File: config.mk
export PLATFORM = asap7
export DESIGN_NAME = ps2_rx_fsm
export DESIGN_NICKNAME = d
export VERILOG_FILES = /design/src/rtl/ps2_pkg.sv /design/src/rtl/ps2_line_filter.sv /design/src/rtl/ps2_rx_fsm.sv
export SDC_FILE = /design/constraint.sdc
export NUM_CORES = 1
export LEC_CHECK = 0
export ABC_AREA = 1
export BUFFER_PORTS_ARGS = -buffer_cell BUFx2_ASAP7_75t_R
export CAP_MARGIN = 10
export CELL_PAD_IN_SITES_DETAIL_PLACEMENT = 1
export CELL_PAD_IN_SITES_GLOBAL_PLACEMENT = 2
export CORE_UTILIZATION = 41
export CORNER = TC
export DETAILED_ROUTE_END_ITERATION = 12
export HOLD_SLACK_MARGIN = 3.0
export PLACE_DENSITY_LB_ADDON = 0.1
export SETUP_SLACK_MARGIN = 50.0
export SYNTH_ARGS = -nofsm -noshare
export SYNTH_HDL_FRONTEND = slang
export SYNTH_SLANG_ARGS = --single-unit
File: constraint.sdc
# times in ps, capacitances in fF
create_clock -name clk_i -period 265 [get_ports clk_i]
set_input_delay 26.5 -clock clk_i [delete_from_list [all_inputs] [get_ports clk_i]]
set_output_delay 26.5 -clock clk_i [all_outputs]
set_load 1 [all_outputs]
File: src/rtl/ps2_pkg.sv
// Shared definitions for the PS/2 receive path: FSM state encoding and frame geometry.
package ps2_pkg;

    typedef enum logic [1:0] {
        IDLE   = 2'd0,
        DATA   = 2'd1,
        PARITY = 2'd2,
        STOP   = 2'd3
    } ps2_state_t;

    localparam int PS2_FRAME_BITS = 11;
    localparam int PS2_DATA_BITS  = 8;

    // Odd parity holds when data bits plus the parity bit contain an odd number of ones.
    function automatic logic odd_parity_ok(input logic [PS2_DATA_BITS-1:0] d, input logic p);
        return ^{d, p};
    endfunction

endpackage

File: src/rtl/ps2_line_filter.sv
// Synchronises the raw PS/2 lines, deglitches kclk over FILTER_LEN samples and flags its falling edges.
module ps2_line_filter #(
    parameter int FILTER_LEN = 8
) (
    input  logic clk,
    input  logic rst_n,
    input  logic kclk,
    input  logic kdata,
    output logic fall,
    output logic data
);

    localparam int CNT_W = $clog2(FILTER_LEN);

    logic [1:0]       clk_sync;
    logic [1:0]       data_sync;
    logic [CNT_W-1:0] cnt;
    logic             filt;
    logic             filt_prev;

    // The filtered clock only follows the synchronised line after FILTER_LEN consecutive differing samples.
    always_ff @(posedge clk or negedge rst_n) begin
        if (!rst_n) begin
            clk_sync  <= 2'b11;
            data_sync <= 2'b11;
            cnt       <= '0;
            filt      <= 1'b1;
            filt_prev <= 1'b1;
        end else begin
            clk_sync  <= {clk_sync[0], kclk};
            data_sync <= {data_sync[0], kdata};
            filt_prev <= filt;
            if (clk_sync[1] == filt) begin
                cnt <= '0;
            end else if (cnt == CNT_W'(FILTER_LEN - 1)) begin
                filt <= clk_sync[1];
                cnt  <= '0;
            end else begin
                cnt <= cnt + 1'b1;
            end
        end
    end

    assign fall = filt_prev & ~filt;
    assign data = data_sync[1];

endmodule

File: src/rtl/ps2_rx_fsm.sv
// PS/2 frame receiver: start/data/parity/stop sequencing with valid and error strobes.
// Optional inter-edge timeout is built when PS2_RX_TIMEOUT_EN is defined.
module ps2_rx_fsm
    import ps2_pkg::*;
#(
    parameter int CLK_FREQ_HZ = 10_000_000,
    parameter int FILTER_LEN  = 8,
    parameter int TIMEOUT_US  = 2000
) (
    input  logic       clk_i,
    input  logic       rstn_i,
    input  logic       kclk_i,
    input  logic       kdata_i,
    output logic [7:0] scan_code_o,
    output logic       valid_o,
    output logic       err_o,
    output logic       busy_o
);

    if (FILTER_LEN < 2 || CLK_FREQ_HZ < 1_000_000 || TIMEOUT_US < 1) begin : g_bad_params
        $error("ps2_rx_fsm: unsupported parameter values");
    end

    logic                     fall;
    logic                     data;
    ps2_state_t               state;
    logic [PS2_DATA_BITS-1:0] shift;
    logic [2:0]               bit_cnt;
    logic                     par_ok;

`ifdef PS2_RX_TIMEOUT_EN
    localparam int TIMEOUT_CYCLES = CLK_FREQ_HZ / 1_000_000 * TIMEOUT_US;
    localparam int TO_W           = $clog2(TIMEOUT_CYCLES + 1);
    logic [TO_W-1:0] to_cnt;
`endif

    ps2_line_filter #(
        .FILTER_LEN(FILTER_LEN)
    ) u_line_filter (
        .clk   (clk_i),
        .rst_n (rstn_i),
        .kclk  (kclk_i),
        .kdata (kdata_i),
        .fall  (fall),
        .data  (data)
    );

    // Every state advance happens on a filtered falling edge; the timeout only acts between edges.
    always_ff @(posedge clk_i or negedge rstn_i) begin
        if (!rstn_i) begin
            state       <= IDLE;
            shift       <= '0;
            bit_cnt     <= '0;
            par_ok      <= 1'b0;
            scan_code_o <= 8'h00;
            valid_o     <= 1'b0;
            err_o       <= 1'b0;
            busy_o      <= 1'b0;
`ifdef PS2_RX_TIMEOUT_EN
            to_cnt      <= '0;
`endif
        end else begin
            valid_o <= 1'b0;
            err_o   <= 1'b0;
            if (fall) begin
`ifdef PS2_RX_TIMEOUT_EN
                to_cnt <= '0;
`endif
                case (state)
                    IDLE: begin
                        if (!data) begin
                            bit_cnt <= '0;
                            state   <= DATA;
                            busy_o  <= 1'b1;
                        end
                    end
                    DATA: begin
                        shift   <= {data, shift[PS2_DATA_BITS-1:1]};
                        bit_cnt <= bit_cnt + 3'd1;
                        if (bit_cnt == 3'd7) begin
                            state <= PARITY;
                        end
                    end
                    PARITY: begin
                        par_ok <= odd_parity_ok(shift, data);
                        state  <= STOP;
                    end
                    STOP: begin
                        if (data && par_ok) begin
                            scan_code_o <= shift;
                            valid_o     <= 1'b1;
                        end else begin
                            err_o <= 1'b1;
                        end
                        state  <= IDLE;
                        busy_o <= 1'b0;
                    end
                    default: state <= IDLE;
                endcase
            end
`ifdef PS2_RX_TIMEOUT_EN
            else if (state != IDLE) begin
                if (to_cnt == TO_W'(TIMEOUT_CYCLES)) begin
                    state  <= IDLE;
                    busy_o <= 1'b0;
                    err_o  <= 1'b1;
                    to_cnt <= '0;
                end else begin
                    to_cnt <= to_cnt + 1'b1;
                end
            end
`endif
        end
    end

endmodule

After elaboration in Yosys (flattened, before gate mapping)

Cells that the tools add are included.

Register bits: 34
Input port bits: 4
Output and inout bits: 11

Add/subtract/negate cells: 2
Equal/unequal tests: 8
Muxes and demuxes: 15
Bitwise logic cells: 3
Reductions and logical operators: 12

Operator list:

| cell                                                                   | count |
|---|---|
| 3-bit AND reduction                                                    | 4 |
| 3-bit two-way mux                                                      | 3 |
| 9-bit parity                                                           | 1 |
| 2-bit one-hot mux with 4 select lines                                  | 1 |
| 1-bit two-way mux                                                      | 7 |
| 3-bit by 1-bit adder with 3-bit output (second input constant)         | 2 |
| 3-bit equality test (second input constant)                            | 2 |
| 3-bit one-hot mux with 2 select lines                                  | 1 |
| 2-bit AND reduction                                                    | 3 |
| 2-bit equality test (second input constant)                            | 2 |
| 2-bit two-way mux                                                      | 2 |
| 2-bit != test (second input constant)                                  | 2 |
| 2-bit nonzero test                                                     | 2 |
| 2-bit by 1-bit equality test with 1-bit output (second input constant) | 1 |
| 2-bit zero test                                                        | 1 |
| 1-bit inverter                                                         | 2 |
| 1-bit one-hot mux with 2 select lines                                  | 1 |
| 1-bit bitwise AND                                                      | 1 |
| 1-bit equality test                                                    | 1 |
| 1-bit logical AND                                                      | 1 |

Depth between registers and ports, before layout

Gate-level depths: netlist of the first run.

Word-level depth: 4
Depth in mapped cells: 8

Modules after synthesis

A second synthesis of the first run with hierarchy kept.

Cell total of the unflattened synthesis: 152
Area total of the unflattened synthesis: 23.955 µm²

By module, submodules not included:

| module          | times used | cells each | area an instance (µm²) | sequential area each (µm²) |
|---|---|---|---|---|
| ps2_rx_fsm      | 1          | 121        | 18.517                 | 9.477 |
| ps2_line_filter | 1          | 31         | 5.438                  | 3.412 |

Worst setup path after synthesis of the first run

OpenSTA, ideal clock, no wires.

Path kind: reg2reg
Start: reg state[0]
End: reg shift[5]
Setup time: 18.8 ps
Arrival: 223.5 ps
Required time: 246.2 ps
Path slack: 22.7 ps
Stages on the path, launching flop included: 7
Path buffers: 1
Period minus slack after synthesis: 242.3 ps
Cell sequence: DFFASRHQNx1 > INVx1 > NAND2x1 > NOR2x2 > BUFx6f > NAND2x1 > OA21x2

Longest elaborated chain between the ends: 2

RTL lines:

| what                                           | RTL line         | RTL |
|---|---|---|
| start: declaration                             | ps2_rx_fsm.sv:26 | `ps2_state_t state;` |
| start signal: assignment                       | ps2_rx_fsm.sv:51 | `state <= IDLE;` |
| start signal: assignment                       | ps2_rx_fsm.sv:73 | `state <= DATA;` |
| start signal: assignment                       | ps2_rx_fsm.sv:81 | `state <= PARITY;` |
| 2-bit by 1-bit equality test with 1-bit output | ps2_rx_fsm.sv:69 | `case (state)` |
| 2-bit AND reduction (no source line)           | --               |  |
| end signal: assignment                         | ps2_rx_fsm.sv:78 | `shift <= {data, shift[PS2_DATA_BITS-1:1]};` |
| end: declaration                               | ps2_rx_fsm.sv:27 | `logic [PS2_DATA_BITS-1:0] shift;` |

Every way passes these cells.
A chain may end at the register's enable or synchronous reset.

Final worst setup path of the first run

Start: reg u_line_filter.filt
End: reg scan_code_o[7]

Longest elaborated chain between the ends: 3

RTL lines:

| what                                 | RTL line              | RTL |
|---|---|---|
| start: declaration                   | ps2_line_filter.sv:18 | `logic filt;` |
| start signal: assignment             | ps2_line_filter.sv:36 | `filt <= clk_sync[1];` |
| 1-bit inverter                       | ps2_line_filter.sv:44 | `assign fall = filt_prev & ~filt;` |
| 1-bit bitwise AND                    | ps2_line_filter.sv:44 |  |
| 3-bit AND reduction (no source line) | --                    |  |
| end signal: assignment               | ps2_rx_fsm.sv:90      | `scan_code_o <= shift;` |
| end: declaration                     | ps2_rx_fsm.sv:14      | `output logic [7:0] scan_code_o,` |

Every way passes these cells.

==> out/qor.csv, run 1 <==
stage,metric,value,unit
sta,"Hold Vio Cnt, Final",0,
logic_synthesis,post-synthesis async set-or-reset flop share,100.0,%
sta,relative slew slack,50.03,%
grt,number of global-route vias before repair,1465,
drt,detailed-route wire length,392,um
critical_path,crit path cell chain,INVx4 > NOR2x2 > NAND2x2 > OR4x1 > BUFx3 > NOR2x1 > AO21x2,
status,outcome,completed,
floorplanning,die area,89.79,um^2
logic_synthesis,"area leader, netlist",DFFASRHQNx1,
drt,Antenna Violating Nets Remaining,0,
sta,Final Setup Violations,0,
critical_path,element type at the critical path end,flip-flop,
floorplanning,Die Y,9.476,um
clocking,H-tree lvl count,2,
critical_path,CP Class,reg2reg,
critical_path,crit-path max FO,4,
cells_and_area,share of cells above drive strength 1,41.33,%
floorplanning,Die X-Extent,9.476,um
logic_synthesis,post-synth top area share,56.23,%
drt,M3 WL post-DR,210,um
floorplanning,Core ar.,53.93,um^2
floorplanning,FP Rows,27,
critical_path,Critical Path Start Type,flip-flop,
floorplanning,Initial Utilization,42.50,%
sta,Final TNS setup,0,ps
power,worst vdd ir,5.134,mV
drt,WL per Instance,1.405,um
sta,max-slew violations,0,
logic_synthesis,Netlist cell types,25,
place,HPWL after DPL,264.7,um
cells_and_area,Syn-to-layout area delta,32.95,%
drt,M4 wire length,25,um
logic_synthesis,Synth Register Bits,34,
place,input/output buffers,14,
drt,Vias/cell,5.165,
critical_path,max incr delay on CP,74,ps
floorplanning,Ports,15,
sta,Clock Skews,4.370,ps
drt,routed length on M2,148,um
grt,global route total overflow,0,
drt,Pre-antenna DRT Iters,2,
critical_path,r2r setup slk,30,ps
sta,Final min period,234.6,ps
critical_path,Reg-to-Reg Start,u_line_filter.filt,
clocking,Clock Latency Late Sink,51,ps
cells_and_area,NumNets Final,228,
power,PD cells,19060,mW/mm^2
place,GPL Wtd Cong,0.5229,
critical_path,worst reg-to-reg path cell count,7,
sta,Peak Freq,4263,MHz
min_path,type of the worst min-delay path,in2async,
drt,Starting DRT DRC Count,10,
logic_synthesis,synth warn,1,
drt,DRC,0,
logic_synthesis,mean post-synth cell area,0.1592,um^2
critical_path,CP required,300,ps
clocking,CTS root buf,BUFx2,
logic_synthesis,main area contributors after synthesis,"DFFASRHQNx1 (56%), NOR2x1 (6.5%), XOR2x2 (5.6%)",
logic_synthesis,top-count cell post-synth,DFFASRHQNx1,
critical_path,CP max stage cell,DFFASRHQNx1,
sta,RSZ-0062 raised after global routing,true,
grt,Total GRT Usage,5.930,%
clocking,"Reg clk slew, reported paths",31,ps
clocking,total CTS buffers,5,
critical_path,Crit Reg-Reg Endpoint,scan_code_o[7],
grt,largest net degree at the start of global routing,35,
cells_and_area,antenna cells,0,
drt,routed vias,1441,
job,Max Cap Violations,0,
grt,first-pass GRT wire length,677,um
sta,period utilisation layout,88.52,%
logic_synthesis,sequential fraction of the synthesis area,56.23,%
clocking,clk buf depth,2,
logic_synthesis,Synth Instances,144,
clocking,CTS tree,done,
power,leak pwr,22.52,nW
critical_path,CP arrival,270,ps
logic_synthesis,Post-Syn Area,22.92,um^2
clocking,sinks on the clock net,34,
sta,post-route setup slack,30.41,ps
sta,Worst-Margin Slew,159.9,ps
place,"worst slack, placed",22.86,ps
logic_synthesis,"top cells by count, synth","DFFASRHQNx1 (34), INVx1 (25), NOR2x1 (17)",
logic_synthesis,Synth Flop Type,DFFASRHQNx1,
kinds of logic (layout without fill, tap and decap cells):
group | count (synthesis) | count (layout) | synth area share (%)
buffers and inverters | 30 | 77 | 7.888
XOR/XNOR | 8 | 8 | 5.598
other | 1 | 34 | 0.1908
AO/OA/AOI/OAI | 30 | 30 | 13.61
AND/OR/NAND/NOR | 41 | 42 | 16.48
flip-flops | 34 | 34 | 56.23
timing repair:
item,4_1_cts,5_1_grt
pin swaps,7,2
endpoints found under the setup margin,22,21
setup buffers,12,2
hold buffers,5,2
cloned,3,0
gates resized for setup,8,6
endpoints found under the hold margin,30,2
final cells by class:
type / count / area (um^2)
fill: 390 / 23.46
timing repair buffer: 43 / 3.616
tie: 34 / 1.487
sequential: 34 / 12.89
inverter: 26 / 1.239
clock buffer: 8 / 0.8165
tap: 54 / 1.575
multi-input combinational: 80 / 8.850
power breakdown:
group / switching, mW / leakage, nW / internal, mW
registers: 0.0285 / 5.25 / 0.163
logic: 0.139 / 16.3 / 0.149
clock network: 0.0498 / 0.955 / 0.0512
total: 0.217 / 22.5 / 0.364
per-stage QoR:
step           hold slack (ps)  util, %  std cells  power [mW]  area, um^2
3_3_place_gp             31.92    50.15        247      0.4364       27.05
6_report                 13.23    56.50        279      0.5808       30.47
5_1_grt                  15.13    56.50        279      0.6031       30.47
3_5_place_dp             31.98    50.15        247      0.4416       27.05
4_1_cts                  3.507    55.31        275      0.5747       29.83
2_1_floorplan          -0.1676        -        177      0.4032       24.57
metal layers:
metal,track usage [%],vias to the layer above,part of all wire (%)
M7,0,-,0
M6,0,0,0
M5,1.498,0,2.0
M4,2.081,12,6.4
M3,12.52,55,54
M2,12.70,807,38
M1,-,567,-
how the worst max path moves through the flow:
stage | depth (start not counted) | slack, ps | from | endpoint
2_1_floorplan | 7 | 29 | state[0] | scan_code_o[3]
3_3_place_gp | 6 | 30 | u_line_filter.filt | shift[5]
3_5_place_dp | 6 | 23 | u_line_filter.filt | shift[5]
4_1_cts | 7 | 29 | u_line_filter.filt | scan_code_o[7]
5_1_grt | 7 | 24 | u_line_filter.filt | scan_code_o[2]
6_report | 7 | 30 | u_line_filter.filt | scan_code_o[7]
critical path: cells and delay by family, from the launching register on:
family          cells  cell delay (ps)
buf+inv             2               43
compound gates      1               17
simple gates        4               82
flops               1               74
placed cells by master (no fill, tap or decap):
cell type and count:
AO21x1 7, BUFx2 28, AO21x2 8, DFFASRHQNx1 34, BUFx3 18, BUFx10 1
OA211x2 1, AOI22x1 1, OR3x1 2, INVx2 1, AND2x2 2, TIEHIx1 34
NOR2x2 8, AO32x1 1, XOR2x2 8, BUFx6f 3, BUFx8 1, INVx4 2
OR4x1 1, NAND2x2 5, OA21x2 6, AOI21x1 2, OAI21x1 4, AND3x1 2
NAND2x1 9, INVx1 23, OR2x2 1, NOR2x1 12
state kept, by name, summed over array words and instances, names as in the netlist:
signal	cells
valid_o	1
u_line_filter.filt_prev	1
u_line_filter.cnt	3
par_ok	1
state	2
u_line_filter.data_sync	2
u_line_filter.filt	1
u_line_filter.clk_sync	2
shift	8
busy_o	1
err_o	1
scan_code_o	8
bit_cnt	3
Note: power is estimated with default switching activity, not from simulation.
==> inputs of run 2 (changes only) <==
ABC_AREA = not set   (was 1)
CORE_UTILIZATION = 42   (was 41)
==> out/qor.csv, run 2 <==
stage,metric,value,unit,change
clocking,CTS root buf,BUFx2,,
drt,routed length on M2,153,um,+3.4%
logic_synthesis,Synth Instances,141,,-2.1%
drt,Antenna Violating Nets Remaining,0,,unchanged
logic_synthesis,sequential fraction of the synthesis area,55.84,%,-0.39 points
drt,Pre-antenna DRT Iters,3,,+1
cells_and_area,share of cells above drive strength 1,42.92,%,+1.6 points
cells_and_area,most frequent cells in the layout,"DFFASRHQNx1 (34), TIEHIx1 (34), BUFx2 (27), INVx1 (21)",,
drt,M3 WL post-DR,203,um,-3.3%
critical_path,CP Class,reg2reg,,
critical_path,CP arrival,268,ps,-2 ps
sta,max-slew violations,0,,unchanged
logic_synthesis,"area leader, netlist",DFFASRHQNx1,,
critical_path,crit-path max FO,3,,-1
sta,Clock Skews,4.791,ps,+0.4209 ps
sta,Final min period,233.2,ps,-1.400 ps
power,worst vdd ir,5.358,mV,+4.4%
logic_synthesis,main area contributors after synthesis,"DFFASRHQNx1 (56%), OA21x2 (5.7%), NAND2x1 (4.9%)",,
cells_and_area,Syn-to-layout area delta,32.03,%,
clocking,H-tree lvl count,2,,unchanged
critical_path,cell mode on critical path,XNOR2x2,,
place,HPWL after DPL,282.2,um,+6.6%
cells_and_area,fill count,376,,-3.6%
critical_path,crit path cell chain,XNOR2x2 > XNOR2x2 > XNOR2x2 > XNOR2x1 > OA21x2,,
drt,DRC,0,,unchanged
clocking,CTS tree,done,,
logic_synthesis,mean post-synth cell area,0.1637,um^2,+2.8%
min_path,type of the worst min-delay path,in2async,,
grt,first-pass GRT wire length,657,um,-3.0%
cells_and_area,NumNets Final,222,,-2.6%
sta,Peak Freq,4288,MHz,+0.60%
drt,Starting DRT DRC Count,5,,-5
cells_and_area,register area,12.89,um^2,unchanged
logic_synthesis,"top cells by count, synth","DFFASRHQNx1 (34), INVx1 (21), NAND2x1 (13), OA21x2 (13), AND2x2 (9)",,
critical_path,Critical Path Start Type,flip-flop,,
place,input/output buffers,14,,unchanged
floorplanning,Die X-Extent,9.413,um,-0.66%
cells_and_area,Largest regs,"scan_code_o (8), shift (8)",,
logic_synthesis,post-synthesis async set-or-reset flop share,100.0,%,unchanged
floorplanning,Ports,15,,unchanged
clocking,"Reg clk slew, reported paths",33,ps,about the same
job,Max Cap Violations,0,,unchanged
critical_path,element type at the critical path end,flip-flop,,
place,GPL Wtd Cong,0.5245,,+0.31%
drt,M4 wire length,19,um,-24%
cells_and_area,area of the multi-input gates,8.938,um^2,+0.99%
drt,WL per Instance,1.418,um,+0.89%
floorplanning,Core ar.,53.54,um^2,-0.73%
floorplanning,die area,88.60,um^2,-1.3%
floorplanning,FP Rows,27,,unchanged
sta,Final TNS setup,0,ps,unchanged
grt,number of global-route vias before repair,1430,,-2.4%
logic_synthesis,Netlist cell types,25,,unchanged
power,leak pwr,23.83,nW,+5.8%
power,PD cells,19200,mW/mm^2,+0.73%
cells_and_area,antenna cells,0,,unchanged
sta,RSZ-0062 raised after global routing,true,,
status,outcome,completed,,
logic_synthesis,Synth Flop Type,DFFASRHQNx1,,
logic_synthesis,post-synth top area share,55.84,%,-0.39 points
power,Design Power,0.5850,mW,+0.73%
sta,Worst-Margin Slew,158.2,ps,-1.724 ps
critical_path,max incr delay on CP,73,ps,about the same
grt,global route total overflow,0,,unchanged
sta,Final Setup Violations,0,,unchanged
logic_synthesis,Synth Register Bits,34,,unchanged
clocking,total CTS buffers,5,,unchanged
sta,period utilisation layout,88.00,%,-0.53 points
clocking,clk buf depth,2,,unchanged
logic_synthesis,top-count cell post-synth,DFFASRHQNx1,,
sta,"Hold Vio Cnt, Final",0,,unchanged
critical_path,CP max stage cell,DFFASRHQNx1,,
drt,routed vias,1430,,-0.76%
logic_synthesis,synth warn,1,,unchanged
grt,Total GRT Usage,5.960,%,+0.030 points
floorplanning,Die Y,9.413,um,-0.66%
floorplanning,Initial Utilization,43.11,%,+0.61 points
clocking,sinks on the clock net,34,,unchanged
drt,Vias/cell,5.238,,+1.4%
logic_synthesis,Post-Syn Area,23.08,um^2,+0.70%
clocking,Clock Latency Late Sink,51,ps,about the same
sta,relative slew slack,50.57,%,+0.54 points
drt,detailed-route wire length,387,um,-1.3%
critical_path,CP required,300,ps,about the same
grt,largest net degree at the start of global routing,35,,unchanged
-- run 2: area by class of cell --
type	instances	share of cell area, %
Clock buffer	8	2.679
Tap cell	54	5.167
Inverter	23	3.541
Timing Repair Buffer	41	12.11
Sequential cell	34	42.30
Tie cell	34	4.880
Multi-Input combinational cell	79	29.33
-- run 2: path summary, 6_finish.rpt --
path | start | end | slack [ps] | cells after the start
worst max-delay path | u_line_filter.data_sync[1] | par_ok | 32 | 5
worst min-delay path | rstn_i | u_line_filter.cnt[2] | 14 | 2
worst max register to register | u_line_filter.data_sync[1] | par_ok | 32 | 5
worst min register to register | u_line_filter.clk_sync[0] | u_line_filter.clk_sync[1] | 45 | 1
max in group asynchronous | rstn_i | u_line_filter.data_sync[0] | 180 | 2
min in group clk_i | kclk_i | u_line_filter.clk_sync[0] | 20 | 4
-- run 2: cells by family after synthesis --
logic type	Yosys count	share of synthesized area [%]
DFF	34	55.84
buffers and inverters	27	7.960
and+or+nand+nor	36	13.90
other	1	0.1895
AOI/OAI and AO/OA	33	15.10
xor gates and xnor gates	10	7.012
-- run 2: power breakdown --
part	total [mW]	leakage, nW	switching [mW]	internal, mW
sequential	0.217	5.60	0.0469	0.170
combinational	0.267	17.3	0.108	0.159
clock	0.101	0.955	0.0496	0.0511
-- run 2: repair_timing --
item,in CTS,in global routing
cloned,2,0
hold endpoints to repair,30,1
setup buffers,2,9
hold buffers,6,1
resized for setup,14,4
setup endpoints to repair,19,22
pin swaps,2,3
-- run 2: per-layer routing --
layer | vias up | part of all wire (%) | GRT usage [%]
M3 | 38 | 52 | 12.73
M6 | 0 | 0 | 0
M2 | 817 | 40 | 12.08
M5 | 0 | 2.8 | 2.045
M1 | 560 | - | -
M7 | - | 0 | 0
M4 | 15 | 4.9 | 2.096
-- run 2: stage by stage --
| step | util (%) | hold WS, ps | instance area (um^2) | worst slack [ps] | instances |
|---|---|---|---|---|---|
| 3_3_place_gp | 50.60 | 31.94 | 27.09 | 34.66 | 245 |
| 3_5_place_dp | 50.60 | 32.00 | 27.09 | 32.99 | 245 |
| 4_1_cts | 54.66 | 3.360 | 29.26 | 29.45 | 263 |
| 2_1_floorplan | - | -0.1676 | 24.67 | 26.24 | 174 |
| 5_1_grt | 56.92 | 14.57 | 30.47 | 25.51 | 273 |
| 6_report | 56.92 | 13.61 | 30.47 | 31.81 | 273 |
-- run 2: critical path, delay by kind of cell, from the launching register on --
kind / cells / cell delay (ps)
DFF: 1 / 73
xor gates and xnor gates: 4 / 122
AOI/OAI and AO/OA: 1 / 22
==> inputs of run 3 (changes only) <==
CORE_UTILIZATION = 37   (was 42)
clock period = 210 ps   (was 265 ps; I/O delays follow)
==> out/qor.csv, run 3 (synthesis gave the netlist of run 2 again) <==
stage,metric,value,unit,change
status,outcome,"complete, but fails checks",,
status,failing checks,setup timing,,
cells_and_area,share of cells above drive strength 1,47.50,%,+4.6 points
grt,number of global-route vias before repair,1498,,+4.8%
power,Logic pwr share,51.7,%,+6.0 points
floorplanning,Die Y,9.898,um,+5.2%
grt,first-pass GRT wire length,687,um,+4.6%
sta,Worst-Margin Slew,74.03,ps,-84.15 ps
power,PD cells,22660,mW/mm^2,+18%
drt,Vias/cell,5.226,,-0.22%
floorplanning,Die X-Extent,9.898,um,+5.2%
grt,global route total overflow,0,,unchanged
cells_and_area,Largest regs,"scan_code_o (8), shift (8)",,
place,Post-DP Area,28.64,um^2,+5.7%
sta,Final TNS setup,-129.4,ps,-129.4 ps
floorplanning,FP Rows,28,,+3.7%
place,input/output buffers,14,,unchanged
cells_and_area,Finished Cell Area,32.31,um^2,+6.0%
power,leak pwr,27.45,nW,+15%
grt,GR M4 Demand/Resource,2.026,%,-0.070 points
sta,Final min period,224.9,ps,-8.294 ps
critical_path,CP required,245,ps,-55 ps
sta,Final Setup Violations,11,,+11
place,"worst slack, placed",-9.862,ps,-42.85 ps
clocking,Clock Latency Late Sink,51,ps,about the same
critical_path,CP endpoint,scan_code_o[2],,
sta,RSZ-0062 raised after global routing,true,,
sta,period utilisation layout,107.1,%,+19 points
clocking,"Reg clk slew, reported paths",33,ps,about the same
cells_and_area,most frequent cells in the layout,"BUFx3 (39), DFFASRHQNx1 (34), TIEHIx1 (34), INVx1 (20), BUFx2 (19)",,
grt,GRT M3 Usage,12.36,%,-0.36 points
grt,GRT busiest layer,M3,,
clocking,CTS tree,done,,
place,HPWL after DPL,288.3,um,+2.2%
floorplanning,Core ar.,59.19,um^2,+11%
sta,Clock Skews,5.087,ps,+0.2960 ps
sta,post-route setup slack,-14.90,ps,-46.71 ps
grt,M2 Track Usage GR,10.64,%,-1.4 points
critical_path,CP arrival,260,ps,-8 ps
grt,Total GRT Usage,5.543,%,-0.42 points
drt,Pre-antenna DRT Iters,2,,-1
sta,relative slew slack,76.87,%,+26 points
cells_and_area,NumNets Final,243,,+9.5%
drt,WL per Instance,1.385,um,-2.3%
clocking,sinks on the clock net,34,,unchanged
power,worst vdd ir,3.862,mV,-28%
sta,"Hold Vio Cnt, Final",0,,unchanged
drt,Antenna Violating Nets Remaining,0,,unchanged
power,Int Power,0.4722,mW,+24%
cells_and_area,Syn-to-layout area delta,39.99,%,
floorplanning,die area,97.97,um^2,+11%
drt,routed vias,1547,,+8.2%
critical_path,element type at the critical path end,flip-flop,,
drt,DRC,0,,unchanged
clocking,H-tree lvl count,2,,unchanged
grt,largest net degree at the start of global routing,15,,-57%
job,Max Cap Violations,0,,unchanged
cells_and_area,final instance count without filler cells,296,,+8.4%
drt,detailed-route wire length,410,um,+5.9%
cells_and_area,antenna cells,0,,unchanged
power,Clk pwr share,13.4,%,-3.8 points
critical_path,Critical Path Start Type,flip-flop,,
critical_path,r2r setup slk,-15,ps,-47 ps
critical_path,Reg-to-Reg Start,u_line_filter.filt,,
place,GPL Wtd Cong,0.5221,,-0.46%
floorplanning,Ports,15,,unchanged
sta,Peak Freq,4446,MHz,+3.7%
sta,max-slew violations,0,,unchanged
power,switching power total,0.2600,mW,+27%
critical_path,Worst Setup SP,u_line_filter.filt,,
cells_and_area,"commonest non-fill, non-tap cell in the layout",BUFx3,,
power,switching share of power,35.51,%,+0.50 points
critical_path,worst reg-to-reg path cell count,6,,+1
critical_path,Crit Reg-Reg Endpoint,scan_code_o[2],,
clocking,CTS root buf,BUFx2,,
drt,Starting DRT DRC Count,32,,+27
clocking,total CTS buffers,5,,unchanged
clocking,clk buf depth,2,,unchanged
place,Post-Place Cells,262,,+6.9%
min_path,type of the worst min-delay path,in2async,,
floorplanning,Initial Utilization,38.99,%,-4.1 points
power,share of power burned in registers,34.9,%,-2.2 points
critical_path,crit-path max FO,8,,+5
critical_path,CP Class,reg2reg,,
[run 3: worst min path at each step]
stage	startpoint	endpoint	slack (ps)	cells after the start
after floorplan	rstn_i	u_line_filter.clk_sync[0]	-6	0
after global placement	kdata_i	u_line_filter.data_sync[0]	26	1
after detailed placement	kclk_i	u_line_filter.clk_sync[0]	26	1
after CTS	rstn_i	par_ok	10	4
after global routing	rstn_i	scan_code_o[6]	8	4
final	rstn_i	scan_code_o[6]	10	4
[run 3: layout make-up]
type / count / area [um^2]
clock inverter: 1 / 0.07290
fill: 415 / 26.89
inverter: 23 / 1.094
tap: 56 / 1.633
clock buffer: 7 / 0.5103
multi-input combinational: 79 / 8.733
timing repair buffer: 62 / 5.890
tie: 34 / 1.487
sequential: 34 / 12.89
[run 3: timing repair]
action | CTS | global route
hold endpoints to repair | 16 | 0
pin swaps | 11 | 2
hold buffers | 9 | 0
endpoints found under the setup margin | 40 | 40
setup buffers | 10 | 5
resized for setup | 23 | 8
gates cloned | 1 | 1
[run 3: stage by stage]
| step | utilization [%] | total power, mW | hold WS [ps] |
|---|---|---|---|
| global placement | 48.37 | 0.5911 | 26.42 |
| finish | 54.58 | 0.7323 | 9.711 |
| global route | 54.58 | 0.7608 | 7.977 |
| detailed placement | 48.37 | 0.5995 | 26.47 |
| floorplan | - | 0.5293 | -5.668 |
| CTS | 53.10 | 0.7205 | 9.877 |
[run 3: critical path, stage by stage, from the launching register on]
cell and delay, ps:
DFFASRHQNx1 69, BUFx3 27, AND3x4 26, AND4x2 24, BUFx6f 27, NAND2x1 13, OA21x2 22
[run 3: power by group through the flow]
stage / Sequential, mW / Clock [mW] / Combinational [mW]
after floorplan: 0.273 / 0 / 0.256
after global placement: 0.260 / 0 / 0.331
after detailed placement: 0.263 / 0 / 0.337
after CTS: 0.256 / 0.100 / 0.364
after global routing: 0.259 / 0.105 / 0.396
final: 0.256 / 0.0978 / 0.379
[run 3: metal layers]
layer  wire length, um  part of all wire, %
M7                   0                    0
M6                   0                    0
M5                   9                  2.2
M4                  23                  5.6
M3                 228                   56
M2                 148                   36
